===== src/rtl/sw_event_pkg.sv =====
// Shared types and defaults for the switch event decoder.
package sw_event_pkg;

  typedef enum logic [2:0] {
    IDLE,
    DOWN,
    LONG_HELD,
    WAIT_2ND,
    DOWN2
  } state_t;

  localparam int TICK_DIV_DEF     = 50000;
  localparam int LONG_TICKS_DEF   = 1000;
  localparam int DCLICK_TICKS_DEF = 300;

  function automatic int max_int(input int a, input int b);
    return (a > b) ? a : b;
  endfunction

endpackage


===== src/rtl/sw_tick_gen.sv =====
// Timing prescaler: one TICK per TICK_DIV cycles, restartable so durations
// are always measured from the most recent switch edge.
module sw_tick_gen
  import sw_event_pkg::*;
#(
  parameter int TICK_DIV = TICK_DIV_DEF
) (
  input  logic CLK,
  input  logic RESET,
  input  logic RESTART,
  output logic TICK
);

  localparam int PW = (TICK_DIV > 2) ? $clog2(TICK_DIV) : 1;
  localparam logic [PW-1:0] LAST = PW'(TICK_DIV - 1);

  logic [PW-1:0] pre;

  always_ff @(posedge CLK) begin
    if (!RESET) begin
      pre <= '0;
    end else if (RESTART || pre == LAST) begin
      pre <= '0;
    end else begin
      pre <= pre + 1'b1;
    end
  end

  // An edge restarts the measurement, so it also suppresses a coincident tick.
  assign TICK = (pre == LAST) && !RESTART;

endmodule


===== src/rtl/sw_event_decode.sv =====
// Turns a debounced switch level into single-cycle PRESS/RELEASE/SHORT/LONG
// events and a HOLD level; define DOUBLE_CLICK_EN to add double-click detection.
module sw_event_decode
  import sw_event_pkg::*;
#(
  parameter int TICK_DIV     = TICK_DIV_DEF,
  parameter int LONG_TICKS   = LONG_TICKS_DEF,
  parameter int DCLICK_TICKS = DCLICK_TICKS_DEF
) (
  input  logic CLK,
  input  logic RESET,
  input  logic SW_IN,
  output logic PRESS,
  output logic RELEASE,
  output logic SHORT,
  output logic LONG,
  output logic DOUBLE,
  output logic HOLD
);

  localparam int CW = $clog2(max_int(LONG_TICKS, DCLICK_TICKS) + 1);
  localparam logic [CW-1:0] CNT_MAX = '1;
  localparam logic [CW-1:0] LONG_LAST = CW'(LONG_TICKS - 1);

  state_t        state;
  logic          sw_d;
  logic [CW-1:0] cnt;
  logic          rise;
  logic          fall;
  logic          edge_any;
  logic          tick;

  assign rise     = SW_IN & ~sw_d;
  assign fall     = ~SW_IN & sw_d;
  assign edge_any = rise | fall;

  sw_tick_gen #(
    .TICK_DIV(TICK_DIV)
  ) u_tick (
    .CLK    (CLK),
    .RESET  (RESET),
    .RESTART(edge_any),
    .TICK   (tick)
  );

`ifdef DOUBLE_CLICK_EN
  localparam logic [CW-1:0] DCLICK_LAST = CW'(DCLICK_TICKS - 1);
`else
  assign DOUBLE = 1'b0;
`endif

  always_ff @(posedge CLK) begin
    if (!RESET) begin
      // Loading 1 keeps a key held through reset from looking like a new press.
      sw_d    <= 1'b1;
      cnt     <= '0;
      state   <= IDLE;
      PRESS   <= 1'b0;
      RELEASE <= 1'b0;
      SHORT   <= 1'b0;
      LONG    <= 1'b0;
      HOLD    <= 1'b0;
`ifdef DOUBLE_CLICK_EN
      DOUBLE  <= 1'b0;
`endif
    end else begin
      sw_d    <= SW_IN;
      PRESS   <= 1'b0;
      RELEASE <= 1'b0;
      SHORT   <= 1'b0;
      LONG    <= 1'b0;
`ifdef DOUBLE_CLICK_EN
      DOUBLE  <= 1'b0;
`endif
      if (edge_any) begin
        cnt <= '0;
      end else if (tick && cnt != CNT_MAX) begin
        cnt <= cnt + 1'b1;
      end

      case (state)
        IDLE: begin
          if (rise) begin
            PRESS <= 1'b1;
            state <= DOWN;
          end
        end
        DOWN: begin
          if (fall) begin
            RELEASE <= 1'b1;
`ifdef DOUBLE_CLICK_EN
            state   <= WAIT_2ND;
`else
            SHORT   <= 1'b1;
            state   <= IDLE;
`endif
          end else if (tick && cnt == LONG_LAST) begin
            LONG  <= 1'b1;
            HOLD  <= 1'b1;
            state <= LONG_HELD;
          end
        end
        LONG_HELD: begin
          if (fall) begin
            RELEASE <= 1'b1;
            HOLD    <= 1'b0;
            state   <= IDLE;
          end
        end
`ifdef DOUBLE_CLICK_EN
        WAIT_2ND: begin
          // A rise on the expiry cycle still counts as the second click.
          if (rise) begin
            PRESS  <= 1'b1;
            DOUBLE <= 1'b1;
            state  <= DOWN2;
          end else if (tick && cnt == DCLICK_LAST) begin
            SHORT <= 1'b1;
            state <= IDLE;
          end
        end
        DOWN2: begin
          if (fall) begin
            RELEASE <= 1'b1;
            state   <= IDLE;
          end
        end
`endif
        default: state <= IDLE;
      endcase
    end
  end

endmodule

===== config.mk =====
export PLATFORM = ihp-sg13g2
export DESIGN_NAME = sw_event_decode
export DESIGN_NICKNAME = d
export VERILOG_FILES = /design/src/rtl/sw_event_pkg.sv /design/src/rtl/sw_tick_gen.sv /design/src/rtl/sw_event_decode.sv
export SDC_FILE = /design/constraint.sdc
export NUM_CORES = 1
export LEC_CHECK = 0
export BUFFER_PORTS_ARGS = -buffer_cell sg13g2_buf_2
export CORE_ASPECT_RATIO = 0.6
export CORE_MARGIN = 20
export CORE_UTILIZATION = 32
export CTS_BUF_LIST = sg13g2_buf_8
export DETAILED_ROUTE_END_ITERATION = 10
export REMOVE_ABC_BUFFERS = 1
export SETUP_SLACK_MARGIN = 0.1
export SLEW_MARGIN = 5
export SYNTH_ARGS = -nofsm -noshare
export SYNTH_HDL_FRONTEND = slang
export SYNTH_SLANG_ARGS = --single-unit

===== constraint.sdc =====
create_clock -name CLK -period 1.31 [get_ports CLK]
set_input_delay 0 -clock CLK [delete_from_list [all_inputs] [get_ports CLK]]
set_output_delay 0 -clock CLK [all_outputs]
set_load 0.05 [all_outputs]

==> summary.txt <==
Run status
  – Status: finished, final reports clean

Power and ir drop
  – Static Leak: 340 nW
  – Power per cell area: 595 nW/um2
  – Total power: 0.00230 W
  – Worst VDD drop: 14100 uV

Final layout
  – Ant. Diodes: 0
  – Filler instances: 558
  – Area Overhead vs Synth: 25.3%
  – Most frequent cells in the layout: 34 x tiehi, 31 x dfrbpq_1, 30 x nor2_1
  – Nets: 255
  – Most common cell after layout, fill and taps aside: tiehi
  – Share of cells above drive strength 1: 0.137

STA
  – Max transition margin: 0.929
  – F_max: 0.820 GHz
  – Final Worst Setup Slack: 0.0909 ns
  – Worst-Margin Slew: 0.178 ns
  – Hold_ws: 0.0240 ns
  – # setup viols final: 0
  – Post-Route Skew: 0.00298 ns
  – Final slew viol count: 0
  – Crit share post-route: 0.931
  – Fin. Hold Viols: 0
  – RSZ-0062 raised after global routing: true
  – Final min period: 1.22 ns
  – Max-fanout violation count: 0

Setup path
  – CP peak stage delay: 0.22 ns
  – Worst setup EP type: register
  – Critical Path, Cell by Cell: nor2_1 > and4_1 > buf_2 > nand4_1 > buf_2 > or3_1 > a21oi_2
  – CP startpoint kind: register
  – Cells on worst reg2reg path: 7
  – Crit path DAT: 1.26 ns
  – CP Buf/Inv Count: 2
  – Max Fanout on Critical Path: 5
  – CP most frequent cell: buf_2
  – Top delay family on crit path: simple AND/OR/NAND/NOR gates
  – Critical path's slowest cell: dfrbpq_1
  – Worst path depth: 7
  – Required @ worst endpoint: 1.35 ns
  – Setup CP Type: reg2reg

Floorplanning
  – Die width: 167 um
  – Die Footprint: 19400 um2
  – Die Y: 116 um
  – I/O pin cnt: 9
  – Initial cell density of the core: 0.340
  – Site Rows: 19
  – Tap Cells: 0
  – Core area: 9070 um2

GRT
  – Metal2 usage: 0.0819
  – Largest net degree at the start of global routing: 9
  – First-pass GRT wire length: 7740 um
  – Total grt overflow: 0
  – Total track usage: 0.0362
  – Vias in the first global route: 1374
  – Most crowded layer after global routing: Metal2
  – Metal4 global-route usage: 0
  – GRT Metal3 Usage: 0.0646
  – Initial antenna violation count: 0

Routing
  – Drt pass-1 iters: 4
  – Drt drc: 0
  – Wirelength per Cell: 18.6 um
  – Remaining antenna violation count after routing: 0
  – DRT iter0 DRCs: 64
  – Vias/cell: 5.30
  – Final WL: 4750 um
  – Vias: 1358

Clock network
  – H-Tree Depth: 3
  – Sink Count: 34
  – Root Driver: buf_8
  – CTS tree: built
  – Clk slew on worst S/H paths: 0.03 ns
  – CTS Buf Count: 9
  – Skew-Pair Late Insertion Delay: 0.17 ns
  – CTS max path bufs: 2

Synthesis
  – Cell taking the most area after synthesis: dfrbpq_1
  – Synth unique cells: 27
  – Post-synthesis average cell area: 17.6 um2
  – Gate Count Post-Synth: 175
  – Synth area leaders: dfrbpq_1 54%, nor2_1 7.1%, xor2_1 4.7%
  – Yosys reg bits: 34
  – Register area share after synthesis: 0.540
  – Synth top area share: 0.540
  – Yosys synthesis warning count: 1
  – Mapped Area: 3090 um2

Worst hold path
  – Worst Hold Depth: 2
  – Hold WC Path Type: in2reg

Job
  – Max Cap Viol: 0

Placed design
  – Gpl congestion: 0.485
  – Dpl ws: -0.0514 ns
  – I/O Buffers: 7
  – Dpl hpwl: 3350 um
repair_timing:
| item | CTS | global route |
|---|---|---|
| setup endpoints to repair | 25 | 22 |
| pin swaps | 5 | 15 |
| resized for setup | 5 | 11 |
| endpoints found under the hold margin | 1 | 0 |
| setup buffers | 3 | 17 |
| hold buffers | 1 | 0 |
synthesized netlist by cell type (all sizes together):
cell,n
or4,1
nor4,2
nor2b,2
and4,6
o21ai,4
nor3,2
or2,1
dfrbpq,34
xor2,10
inv,5
tielo,1
xnor2,9
nand4,9
nor2,30
and3,5
tiehi,1
or3,1
and2,10
nand3,5
mux2,3
a21oi,8
nand3b,1
nand2,12
buf,4
a21o,1
nand2b,8
registers in the layout, indices dropped and copies added (netlist names):
register / flops
SHORT: 1
RELEASE: 1
u_tick.pre: 16
PRESS: 1
LONG: 1
state: 2
sw_d: 1
HOLD: 1
cnt: 10
routing by layer:
| metal | up-vias | routed length [um] |
|---|---|---|
| Metal1 | 741 | - |
| Metal2 | 607 | 2440 |
| Metal3 | 10 | 2270 |
| Metal4 | 0 | 43 |
| Metal5 | - | 0 |
power by group:
group / switching, W / internal, W
combinational: 0.0000467 / 0.0000195
clock: 0.000300 / 0.000517
sequential: 0.00000370 / 0.00142
path summary, 6_finish.rpt:
path	from	endpoint	slack, ns
min reg2reg	cnt[9]	cnt[9]	0.30
min	SW_IN	sw_d	0.02
max	u_tick.pre[12]	cnt[8]	0.09
max reg2reg	u_tick.pre[12]	cnt[8]	0.09
cell type report:
cell class / instances / area [um2] / share of cell area
Sequential cell: 34 / 1670 / 0.432
Clock inverter: 6 / 32.7 / 0.00844
Multi-Input combinational cell: 130 / 1370 / 0.354
Inverter: 5 / 27.2 / 0.00704
Clock buffer: 9 / 212 / 0.0549
Tie cell: 35 / 254 / 0.0657
Timing Repair Buffer: 37 / 303 / 0.0783
cell families (layout without fill, tap and decap cells):
logic type | after synthesis | in the layout | synth area share
buffers and inverters | 9 | 57 | 0.0206
AOI/OAI and AO/OA | 13 | 13 | 0.0394
muxes | 3 | 3 | 0.0176
xor gates and xnor gates | 19 | 19 | 0.0894
DFF | 34 | 34 | 0.540
other | 2 | 35 | 0.00470
and+or+nand+nor | 95 | 95 | 0.289
per-stage QoR:
stage          instances   util  setup TNS (ns)  instance area [um2]
3_3_place_gp         220  0.377               0                 3420
3_5_place_dp         220  0.377         -0.0710                 3420
2_1_floorplan        204      -               0                 3290
5_1_grt              256  0.427               0                 3870
4_1_cts              239  0.410               0                 3710
6_report             256  0.427               0                 3870
Note: power is estimated with default switching activity, not from simulation.
